==> src/rtl/debug_uart_tx_if.sv <==
// rtl/debug_uart_tx_if.sv - request/serial-line bundle between the debug slave and debug_uart_tx
//
// Purpose: groups the send request, the word to send and the UART-side status
//          signals so the transmitter and its requester share one port.
// Signals:
//   tx_flag      requester -> tx : send request, rising edge is a request
//   data_in[31:0] requester -> tx : word to transmit, sampled on acceptance
//   tx           tx -> requester : UART serial line, idle high
//   busy         tx -> requester : word in flight
//   doneSending  tx -> requester : one-cycle completion pulse
//   byte_idx[1:0] tx -> requester : byte currently on the line
interface debug_uart_tx_if;
  logic        tx_flag;
  logic [31:0] data_in;
  logic        tx;
  logic        busy;
  logic        doneSending;
  logic [1:0]  byte_idx;

  modport master (
    output tx_flag, data_in,
    input  tx, busy, doneSending, byte_idx
  );

  modport slave (
    input  tx_flag, data_in,
    output tx, busy, doneSending, byte_idx
  );
endinterface

==> src/rtl/debug_uart_tx.sv <==
// rtl/debug_uart_tx.sv - 8N1 UART transmitter for 32-bit debug readback words
//
// Purpose: on each rising edge of bus.tx_flag seen while idle, sends NBYTES bytes
//          of bus.data_in LSB-byte first, each as start + 8 data (LSB first) +
//          stop, with no gap between bytes, then pulses bus.doneSending.
// Ports:
//   CLK  system clock, rising edge
//   RST  synchronous active-high reset
//   bus  debug_uart_tx_if.slave (tx_flag, data_in in; tx, busy, doneSending, byte_idx out)
// Parameters:
//   CLKS_PER_BIT  clock cycles per UART bit (>= 2)
//   NBYTES        bytes per request (1..4)
module debug_uart_tx #(
  parameter int CLKS_PER_BIT = 434,
  parameter int NBYTES       = 4
) (
  input  logic           CLK,
  input  logic           RST,
  debug_uart_tx_if.slave bus
);

  localparam int BAUD_W = $clog2(CLKS_PER_BIT);
  localparam logic [BAUD_W-1:0] BAUD_LAST = BAUD_W'(CLKS_PER_BIT - 1);
  localparam logic [1:0]        BYTE_LAST = 2'(NBYTES - 1);

  typedef enum logic [2:0] {
    S_IDLE,
    S_START,
    S_DATA,
    S_STOP,
    S_DONE
  } state_t;

  state_t            state_q, state_d;
  logic              flag_q;
  logic [31:0]       word_q, word_d;
  logic [7:0]        shift_q, shift_d;
  logic [BAUD_W-1:0] baud_q, baud_d;
  logic [2:0]        bit_q, bit_d;
  logic [1:0]        byte_idx_q, byte_idx_d;
  logic              tx_q, tx_d;
  logic              busy_q, busy_d;
  logic              done_q, done_d;

  logic req;
  logic baud_tc;

  assign req     = bus.tx_flag & ~flag_q;
  assign baud_tc = (baud_q == BAUD_LAST);

  // All outputs are registered: each state computes the line level for the
  // next cycle, so a transition and its new tx level appear together.
  always_comb begin
    state_d    = state_q;
    word_d     = word_q;
    shift_d    = shift_q;
    bit_d      = bit_q;
    byte_idx_d = byte_idx_q;
    tx_d       = tx_q;
    busy_d     = busy_q;
    done_d     = 1'b0;
    baud_d     = baud_tc ? '0 : baud_q + BAUD_W'(1);

    case (state_q)
      S_IDLE: begin
        baud_d = '0;
        tx_d   = 1'b1;
        busy_d = 1'b0;
        if (req) begin
          word_d     = bus.data_in;
          shift_d    = bus.data_in[7:0];
          byte_idx_d = 2'd0;
          bit_d      = 3'd0;
          tx_d       = 1'b0;
          busy_d     = 1'b1;
          state_d    = S_START;
        end
      end

      S_START: begin
        if (baud_tc) begin
          bit_d   = 3'd0;
          tx_d    = shift_q[0];
          state_d = S_DATA;
        end
      end

      S_DATA: begin
        if (baud_tc) begin
          shift_d = {1'b0, shift_q[7:1]};
          if (bit_q == 3'd7) begin
            tx_d    = 1'b1;
            state_d = S_STOP;
          end else begin
            bit_d = bit_q + 3'd1;
            tx_d  = shift_q[1];
          end
        end
      end

      S_STOP: begin
        if (baud_tc) begin
          if (byte_idx_q != BYTE_LAST) begin
            // The word register shifts down a byte per byte sent, so the
            // next byte is always found in bits 15:8.
            byte_idx_d = byte_idx_q + 2'd1;
            word_d     = {8'h00, word_q[31:8]};
            shift_d    = word_q[15:8];
            tx_d       = 1'b0;
            state_d    = S_START;
          end else begin
            done_d  = 1'b1;
            busy_d  = 1'b0;
            tx_d    = 1'b1;
            state_d = S_DONE;
          end
        end
      end

      S_DONE: begin
        // One cycle only; a request edge here is consumed by flag_q and lost.
        baud_d  = '0;
        tx_d    = 1'b1;
        busy_d  = 1'b0;
        state_d = S_IDLE;
      end

      default: begin
        baud_d  = '0;
        tx_d    = 1'b1;
        busy_d  = 1'b0;
        state_d = S_IDLE;
      end
    endcase
  end

  always_ff @(posedge CLK) begin
    if (RST) begin
      state_q    <= S_IDLE;
      flag_q     <= 1'b0;
      word_q     <= '0;
      shift_q    <= '0;
      baud_q     <= '0;
      bit_q      <= '0;
      byte_idx_q <= '0;
      tx_q       <= 1'b1;
      busy_q     <= 1'b0;
      done_q     <= 1'b0;
    end else begin
      state_q    <= state_d;
      flag_q     <= bus.tx_flag;
      word_q     <= word_d;
      shift_q    <= shift_d;
      baud_q     <= baud_d;
      bit_q      <= bit_d;
      byte_idx_q <= byte_idx_d;
      tx_q       <= tx_d;
      busy_q     <= busy_d;
      done_q     <= done_d;
    end
  end

  assign bus.tx          = tx_q;
  assign bus.busy        = busy_q;
  assign bus.doneSending = done_q;
  assign bus.byte_idx    = byte_idx_q;

endmodule

==> src/flat_wrapper.sv <==
// flat-port wrapper written by rule: the top's interface ports become plain ports
module debug_uart_tx_flat 
#(
  parameter int CLKS_PER_BIT = 434,
  parameter int NBYTES       = 4
)
  (CLK, RST, bus_tx_flag, bus_data_in, bus_tx, bus_busy, bus_doneSending, bus_byte_idx);
  debug_uart_tx_if bus_i ();
  input  logic CLK;
  input  logic RST;
  input wire logic [$bits(bus_i.tx_flag)-1:0] bus_tx_flag;
  input wire logic [$bits(bus_i.data_in)-1:0] bus_data_in;
  output wire logic [$bits(bus_i.tx)-1:0] bus_tx;
  output wire logic [$bits(bus_i.busy)-1:0] bus_busy;
  output wire logic [$bits(bus_i.doneSending)-1:0] bus_doneSending;
  output wire logic [$bits(bus_i.byte_idx)-1:0] bus_byte_idx;
  assign bus_i.tx_flag = bus_tx_flag;
  assign bus_i.data_in = bus_data_in;
  assign bus_tx = bus_i.tx;
  assign bus_busy = bus_i.busy;
  assign bus_doneSending = bus_i.doneSending;
  assign bus_byte_idx = bus_i.byte_idx;
  debug_uart_tx #(.CLKS_PER_BIT(CLKS_PER_BIT), .NBYTES(NBYTES)) u_core (.CLK(CLK), .RST(RST), .bus(bus_i));
endmodule
==> config.mk <==
export PLATFORM = asap7
export DESIGN_NAME = debug_uart_tx_flat
export DESIGN_NICKNAME = d
export VERILOG_FILES = /design/src/rtl/debug_uart_tx_if.sv /design/src/rtl/debug_uart_tx.sv /design/src/flat_wrapper.sv
export SDC_FILE = /design/constraint.sdc
export NUM_CORES = 1
export LEC_CHECK = 0
export BUFFER_PORTS_ARGS = -buffer_cell BUFx2_ASAP7_75t_R
export CELL_PAD_IN_SITES_DETAIL_PLACEMENT = 1
export CELL_PAD_IN_SITES_GLOBAL_PLACEMENT = 2
export CORE_AREA = 0.5 0.5 10.7 10.9
export CORNER = TC
export CTS_CLUSTER_DIAMETER = 30
export DETAILED_ROUTE_END_ITERATION = 7
export DIE_AREA = 0 0 11.2 11.4
export PLACE_DENSITY = 0.81
export RECOVER_POWER = 25
export SLEW_MARGIN = 20
export SYNTH_ARGS = -nofsm -noshare
export SYNTH_HDL_FRONTEND = slang
export SYNTH_SLANG_ARGS = --single-unit
==> constraint.sdc <==
# times in ps, capacitances in fF
create_clock -name CLK -period 810 [get_ports CLK]
set_clock_uncertainty 20 [all_clocks]
set_input_delay 40.5 -clock CLK [delete_from_list [all_inputs] [get_ports CLK]]
set_output_delay 40.5 -clock CLK [all_outputs]
set_load 2 [all_outputs]
Yosys cells after proc, flatten, opt, wreduce, memory -nomap -nowiden:

Index checks and enable logic that the tools add are counted.

* register bits after elaboration: 61
* input port bits: 35
* output and inout port bits: 5
* word-level logic and storage cells: 83

* $add $sub $neg: 3
* equal/unequal tests: 14
* muxes and demuxes: 36
* bitwise gates (word level): 6
* reductions and logical operators: 14

Operators by type and width (number)
* $mux W32: 3
* $pmux W32 S2: 1
* $mux W8: 4
* $mux W3: 10
* $pmux W8 S3: 1
* $reduce_and A5 Y1: 3
* $ne A2 B1 Y1 const B: 6
* $pmux W3 S4: 1
* $add A9 B1 Y9 const B: 1
* $eq A9 B9 Y1 const B: 1
* $mux W1: 9
* $pmux W3 S3: 1
* $reduce_or A3 Y1: 3
* $eq A3 B2 Y1 const B: 2
* $mux W2: 3
* $ne A2 B2 Y1 const B: 3
* $reduce_and A3 Y1: 2
* $reduce_bool A3 Y1: 2
* $not A1 Y1: 5
* $pmux W1 S4: 1
* $pmux W2 S2: 1
* $reduce_and A4 Y1: 1
* $add A3 B1 Y3 const B: 1
* $eq A3 B1 Y1 const B: 1
* 7 further kinds: 7

Longest topological paths before layout:

Gate-level depths: netlist of run 1.

* depth after elaboration: 4
* depth in mapped cells: 9
* mapped depth without buffers: 6

Least setup slack after synthesis of run 1:

OpenSTA, ideal clock, no wires.

* kind: flip-flop to flip-flop
* start point: reg u_core.baud_q[3]
* end point: reg u_core.shift_q[6]
* library setup time: 20.1 ps
* arrival time: 279.7 ps
* required time: 769.9 ps
* setup slack: 490.2 ps
* cell stages (with the launch flop): 9
* path buffers: 2
* period minus slack after synthesis: 319.8 ps
* cells stage by stage: DFFHQNx1 -> NAND2x1 -> OR4x1 -> OA211x2 -> OR4x1 -> BUFx3 -> BUFx3 -> NAND2x1 -> OA211x2

* longest elaborated chain between the ends: 3
* elaborated cells on any way between the ends: 4
* classes of those cells: eq/ne: 3; reduce/logical: 1

RTL lines
* start: declaration: line debug_uart_tx.sv:38 `logic [BAUD_W-1:0] baud_q, baud_d;`
* start signal: assignment: line debug_uart_tx.sv:154 `baud_q <= baud_d;`
* $eq A9 B9 Y1 (*): line debug_uart_tx.sv:49 `assign baud_tc = (baud_q == BAUD_LAST);`
* $ne A2 B1 Y1 (no line)
* $reduce_and A5 Y1 (no line) (*)
* end signal: assignment: line debug_uart_tx.sv:153 `shift_q <= shift_d;`
* end: declaration: line debug_uart_tx.sv:37 `logic [7:0] shift_q, shift_d;`

Mark *: on every way between the ends. The rest lies on a longest branch, timed or not.
A chain may end at the register's enable or synchronous reset.

Worst setup path after layout of run 1:

* start point: reg u_core.state_q[0]
* end point: reg u_core.shift_q[7]

* longest elaborated chain between the ends: 3
* elaborated cells on any way between the ends: 10
* classes of those cells: eq/ne: 6; mux: 1; reduce/logical: 3

RTL lines
* start: declaration: line debug_uart_tx.sv:34 `state_t state_q, state_d;`
* start signal: assignment: line debug_uart_tx.sv:150 `state_q <= state_d;`
* $eq A3 B2 Y1 or $logic_not A3 Y1 (tied branches): line debug_uart_tx.sv:64 `case (state_q)`
* $ne A2 B1 Y1 (no line) or $reduce_bool A3 Y1 (tied branches)
* $reduce_and A5 Y1 (no line)

Several ways; a longest one is shown, not always the timed one.

==> results of run 1 <==
==> worst max-delay path by stage <==
stage | endpoint | slack (ps) | depth (start not counted)
after floorplan | u_core.shift_q[6] | 490 | 8
after global placement | u_core.shift_q[7] | 297 | 6
after detailed placement | u_core.shift_q[7] | 288 | 6
after CTS | u_core.shift_q[7] | 281 | 6
after global routing | u_core.shift_q[7] | 267 | 6
final | u_core.shift_q[7] | 283 | 6
==> cell type report <==
cell class              count  area (µm²)  share of cell area
clock buffers               8       0.948              0.0204
inverters                  25        1.09              0.0236
multi-input cells         223        23.0               0.495
flip-flops and latches     53        15.5               0.333
well taps                  76        2.22              0.0478
repair buffers             51        3.73              0.0804
==> cells by family (layout without fill, tap and decap cells) <==
logic type / after synthesis / after routing / synth area share
buffers and inverters: 49 / 84 / 0.0777
and+or+nand+nor: 133 / 133 / 0.292
DFF: 53 / 53 / 0.371
xor gates and xnor gates: 4 / 4 / 0.0154
AOI/OAI and AO/OA: 86 / 86 / 0.244
==> metal layers <==
layer / part of all wire / vias to the layer above
M7: 0 / -
M6: 0 / 0
M5: 0.025 / 0
M4: 0.053 / 29
M3: 0.48 / 84
M2: 0.44 / 1583
M1: - / 1214
==> through the flow <==
| step | instances | area, µm² | util | power, W | hold slack [ps] |
|---|---|---|---|---|---|
| after floorplan | 325 | 41.7 | - | 0.000137 | 27.5 |
| after global placement | 417 | 44.7 | 0.429 | 0.000141 | 37.9 |
| after detailed placement | 417 | 44.7 | 0.429 | 0.000141 | 38.0 |
| after CTS | 435 | 46.3 | 0.445 | 0.000185 | 3.04 |
| after global routing | 436 | 46.4 | 0.446 | 0.000190 | 0.0145 |
| final | 436 | 46.4 | 0.446 | 0.000184 | 4.37 |
==> cell usage in the layout, fill, tap and decap left out, drive strengths merged, types with 2 or more instances in the layout <==
master  synthesis  routed
AND2            4       4
AND3           31      31
AND4            5       5
AND5           11      11
AO21           21      21
AOI21           5       5
AOI211         16      16
BUF            24      59
DFFHQN         53      53
INV            25      25
NAND2          47      47
NOR2           16      16
OA21           22      22
OA211          17      17
OR2             4       4
OR3            11      11
OR4             4       4
XNOR2           2       2
XOR2            2       2
==> sequential cells by signal, indices dropped and copies added, names as in the netlist, 2 cells and up <==
register,cells
u_core.word_q,24
u_core.baud_q,9
u_core.bus.byte_idx,2
u_core.shift_q,8
u_core.bit_q,3
u_core.state_q,3
==> cells in the mapped netlist (all sizes together) <==
cell type  number
XNOR2           2
AOI21           5
XOR2            2
AND5           11
AO32            1
AOI221          1
OA211          17
OR2             4
NOR2           16
AND4            5
AND2            4
OR4             4
AO21           21
NAND2          47
OR3            11
AO33            1
OA21           22
BUF            24
AO221           1
INV            25
AOI211         16
DFFHQN         53
OAI21           1
AND3           31
==> worst max-delay path, delay by kind of cell, from the launching register on <==
family / cells / cell delay, ps
compound gates: 1 / 54
buf+inv: 1 / 24
flops: 1 / 130
simple gates: 4 / 278
==> power by group through the flow <==
stage	clock network (W)	registers, W	logic (W)
after floorplan	0	0.0000979	0.0000389
after global placement	0	0.000100	0.0000404
after detailed placement	0	0.000100	0.0000408
after CTS	0.0000462	0.0000967	0.0000418
after global routing	0.0000480	0.0000974	0.0000441
final	0.0000455	0.0000966	0.0000417
==> out/qor.yml, run 1 <==
m3_usage: 0.155
arrival_ps: 551
diodes: 0
port_buffers: 39
synth_nets: 360
max_freq_mhz: 1900
path_clk_slew_ps: 47
setup_viol: 0
die_h_um: 11.4
grt_setup_unrepaired: "no"
coreArea_um2: 104
grt_use_total: 0.0801
comb_power_share: 0.227
min_period_ps: 527
grt_max_degree: 45
grt.overflow.total: 0
routedWlPerCell_um: 1.83
tightest_slew_ps: 227
num_vias: 2910
netSwitchingPower_w: 0.0000542
drt-initial-drc-count: 73
cap_violations: 0
critical_path_required_ps: 834
fin_crit_sh: 0.650
clock_path_buffers: 2
cp_slowest_cell: "DFFHQNx1"
leakage_nw: 36.3
powerDensity_mw_per_mm2: 3960
postRouteAntennaNets: 0
hpwl_um: 549
use_m4: 0.0210
cpPeakStageDelay_ps: 130
cts_hold_buf: 10
synth_cell_type_count: 27
grt_first_pass_wirelength_um: 1330
synth_top_area_share: 0.371
fin_setup_tns_ps: 0
switching_share: 0.295
worstReg2RegEnd: "u_core.shift_q[7]"
start_util: 0.400
drc: 0
route.m4.wl_um: 42
cts.sink_count: 53
grt_use_m2: 0.193
worstReg2RegStart: "u_core.state_q[0]"
worstHoldStart: "bus_data_in[5]"
synthCells: 325
synth.area.top_cells: "DFFHQNx1 37%, NAND2x1 9.7%, AOI211x1 6.7%"
path_class: "reg -> reg"
slew_violations: 0
hold_class: "in -> reg"
hold_viol_final: 0
drive_above_1_share: 0.311
vdd_drop_max_uv: 1170
pin_count: 40
slew_headroom: 0.291
clk_latency_ps: 60
grt_pass1_vias: 2905
m2_length_um: 354
ctsResizeCount: 0
htreeDepth: 2
critPathLaunchType: "flop"
synth_top_cell_by_area: "DFFHQNx1"
wl_um: 800
status: "finished, final reports clean"
dieArea_um2: 128
syn_area_um2: 41.7
ys_warn_count: 1
yosysSeqAreaShare: 0.371
num-fill-cells: 688
cp_max_fo: 32
area_growth_pct: 11.4
cts_tree: "built"
crit_start: "u_core.state_q[0]"
min_path_cells: 3
min_to: "u_core.shift_q[5]"
busiest_layer: "M2"
setup_ws_ps: 283
cts_setup_buffers: 0
synth-seq-cells: 53
dp_slack_ps: 288
power_frac_seq: 0.526
die_w_um: 11.2
ctsRootBufferMaster: "BUFx2"
cts_buffers: 5
num_rows: 38
path_cells: "AND3x1 -> NAND2x1 -> INVx1 -> OR4x1 -> AO32x1 -> NOR2x1"
via_per_inst: 6.67
dr_wl_m3_um: 382
nets: 394
clock_power_share: 0.248
r2r_slack_ps: 283
p_int_w: 0.000130
syn_avg_cell_area_um2: 0.128
gp_congestion: 0.530
end_kind: "flop"
drt_pass1_iterations: 3
reg2regPathDepth: 6
Power figures use the tool's default switching activity.
==> run 2, diff against run 1 <==
ABC_AREA = 1   (was unset)
CORE_AREA = 0.5 0.5 12.5 12.7   (was 0.5 0.5 10.7 10.9)
DIE_AREA = 0 0 13 13.2   (was 0 0 11.2 11.4)
PLACE_DENSITY = 0.74   (was 0.81)
clock period = 455 ps   (was 810 ps; I/O delays follow)
==> run 2 against run 1 <==
Net effect:
- fmax up 32%
- final area up 22%
- utilization down 5.5 points
- count of clock-buffer cells in the layout unchanged
- synthesized cell count up 19%
- routed wire length up 15%
- die area up 34%
- synthesized area up 21%
- register-to-register slack worse by 230 ps
- sequential share of layout area down 6.0 points
- critical path depth up 1
- sequential cell count unchanged
- critical endpoint is now u_core.shift_q[4]
==> out/qor.yml, run 2 <==
gp_congestion: 0.510  # was 0.530
htreeDepth: 2  # unchanged
final_common_cell: "BUFx2"  # unchanged
powerDensity_mw_per_mm2: 9750  # was 3960 mW/mm²
switching_share: 0.421  # was 0.295
drt-initial-drc-count: 38  # was 73
hpwl_um: 646  # was 549 µm
mostFrequentLayoutCells: "78 x BUFx2, 53 x DFFHQNx1, 49 x AO21x1"  # was 57 x BUFx2, 53 x DFFHQNx1, 46 x NAND2x1
max_freq_mhz: 2510  # was 1900 MHz
busiest_layer: "M2"  # unchanged
wl_um: 919  # was 800 µm
grt_use_m2: 0.164  # was 0.193
dieArea_um2: 172  # was 128 µm²
ctsRootBufferMaster: "BUFx4"  # was BUFx2
async_flop_share: 0  # unchanged
hold_class: "in -> reg"  # unchanged
power_frac_seq: 0.414  # was 0.526
dp_slack_ps: 70.8  # was 288 ps
setup_viol: 0  # unchanged
hold_viol_final: 0  # unchanged
use_m4: 0.0202  # was 0.0210
seq_area_um2: 15.5  # unchanged
diodes: 0  # unchanged
cts_setup_buffers: 0  # unchanged
ys_warn_count: 1  # unchanged
synth_cell_type_count: 29  # was 27
grt_first_pass_wirelength_um: 1560  # was 1330 µm
slew_headroom: 0.475  # was 0.291
path_clk_slew_ps: 29  # was 47 ps
cts_tree: "built"  # unchanged
synth-seq-cells: 53  # unchanged
tightest_slew_ps: 168  # was 227 ps
area_growth_pct: 12.7  # was 11.4%
path_class: "reg -> reg"  # unchanged
cts_hold_buf: 36  # was 10
postRouteAntennaNets: 0  # unchanged
ctsResizeCount: 0  # unchanged
slew_violations: 0  # unchanged
comb_power_share: 0.458  # was 0.227
min_period_ps: 398  # was 527 ps
status: "finished, final reports clean"  # unchanged
die_h_um: 13.2  # was 11.4 µm
nets: 484  # was 394
num_vias: 3371  # was 2910
m3_usage: 0.141  # was 0.155
synthCells: 387  # was 325
clock_power_share: 0.128  # was 0.248
die_w_um: 13  # was 11.2 µm
pin_count: 40  # unchanged
synth_top_area_share: 0.307  # was 0.371
largest_register: "u_core.word_q"  # unchanged
netSwitchingPower_w: 0.000233  # was 0.0000542 W
arrival_ps: 424  # was 551 ps
grt_max_degree: 43  # was 45
port_buffers: 39  # unchanged
cap_violations: 0  # unchanged
synth_top_cell_by_area: "DFFHQNx1"  # unchanged
routedWlPerCell_um: 1.70  # was 1.83 µm
critical_path_required_ps: 481  # was 834 ps
grt_setup_unrepaired: "no"  # unchanged
synthFlopType: "DFFHQNx1"  # unchanged
grt.overflow.total: 0  # unchanged
coreArea_um2: 145  # was 104 µm²
reg.largest.list: "u_core.word_q (24), u_core.baud_q (9), u_core.shift_q (8)"  # unchanged
fin_setup_tns_ps: 0  # unchanged
syn_area_um2: 50.3  # was 41.7 µm²
cp_max_fo: 42  # was 32
yosysSeqAreaShare: 0.307  # was 0.371
vdd_drop_max_uv: 1860  # was 1170 µV
num_rows: 45  # was 38
end_kind: "flop"  # unchanged
drt_pass1_iterations: 2  # was 3
grt_pass1_vias: 3417  # was 2905
synth_nets: 422  # was 360
start_util: 0.347  # was 0.400
fin_crit_sh: 0.875  # was 0.650
yosysMostFrequentCell: "DFFHQNx1"  # unchanged
critPathLaunchType: "flop"  # unchanged
drc: 0  # unchanged
cts.sink_count: 53  # unchanged
synth.area.top_cells: "DFFHQNx1 31%, NAND3x1 14%, AOI21x1 10%"  # was DFFHQNx1 37%, NAND2x1 9.7%, AOI211x1 6.7%
grt_use_total: 0.0706  # was 0.0801
leakage_nw: 43.2  # was 36.3 nW
finalPower_w: 0.000553  # was 0.000184 W
via_per_inst: 6.24  # was 6.67
clock_path_buffers: 2  # unchanged
drive_above_1_share: 0.276  # was 0.311
setup_ws_ps: 57.1  # was 283 ps
cts_buffers: 5  # unchanged
p_int_w: 0.000320  # was 0.000130 W
syn_avg_cell_area_um2: 0.130  # was 0.128 µm²
num-fill-cells: 908  # was 688
clk_latency_ps: 60  # about the same
largest_reg_flops: 24  # unchanged
synthTopCellsByCount: "53 x DFFHQNx1, 49 x AO21x1, 45 x AOI21x1"  # was 53 x DFFHQNx1, 46 x NAND2x1, 31 x AND3x1
multi_input_area_um2: 30.2  # was 23.0 µm²
[run 2: worst paths after layout]
kind / startpoint / to / slack, ps / depth (start not counted)
max: u_core.state_q[1] / u_core.shift_q[4] / 57 / 7
min: RST / u_core.state_q[2] / 3 / 4
max reg2reg: u_core.state_q[1] / u_core.shift_q[4] / 57 / 7
min reg2reg: u_core.bus.byte_idx[1] / u_core.bus.byte_idx[1] / 39 / 1
[run 2: final cells by class]
type / count / area share
Tap cell: 90 / 0.0463
Timing Repair Buffer: 81 / 0.107
Clock buffer: 8 / 0.0129
Sequential cell: 53 / 0.273
Multi-Input combinational cell: 273 / 0.533
Inverter: 35 / 0.0286
[run 2: power groups by stage]
stage	Sequential (W)	Combinational [W]	Clock [W]
after detailed placement	0.000237	0.000252	0
after floorplan	0.000230	0.000259	0
after global routing	0.000232	0.000268	0.0000770
after CTS	0.000230	0.000258	0.0000725
after global placement	0.000236	0.000250	0
final	0.000229	0.000253	0.0000707
[run 2: critical path: stages (launching register included)]
cell      delay, ps
DFFHQNx1         96
NOR2x1           50
NAND2x2          27
BUFx3            63
AOI21x1          26
NOR2x1           59
NAND3x1          20
AOI21x1          15
[run 2: metrics by stage]
step                instances  instance area (µm²)  hold WS (ps)   util
floorplan                 387                 50.3          9.81      -
global placement          496                 53.5          29.8  0.369
detailed placement        496                 53.5          30.1  0.369
CTS                       540                 56.8          2.73  0.392
global route              540                 56.7          2.28  0.391
finish                    540                 56.7          2.96  0.391
[run 2: layer usage]
layer / wire (µm) / vias to the layer above
M6: 0 / 0
M3: 458 / 82
M7: 0 / -
M1: - / 1420
M5: 13 / 0
M2: 406 / 1848
M4: 41 / 21
[run 2: kinds of logic (layout without fill, tap and decap cells)]
group           Yosys count  after routing  synth area share
compound gates          115            115             0.242
xor+xnor                  2              2           0.00638
buf+inv                  61            124            0.0901
flops                    53             53             0.307
simple gates            156            156             0.354
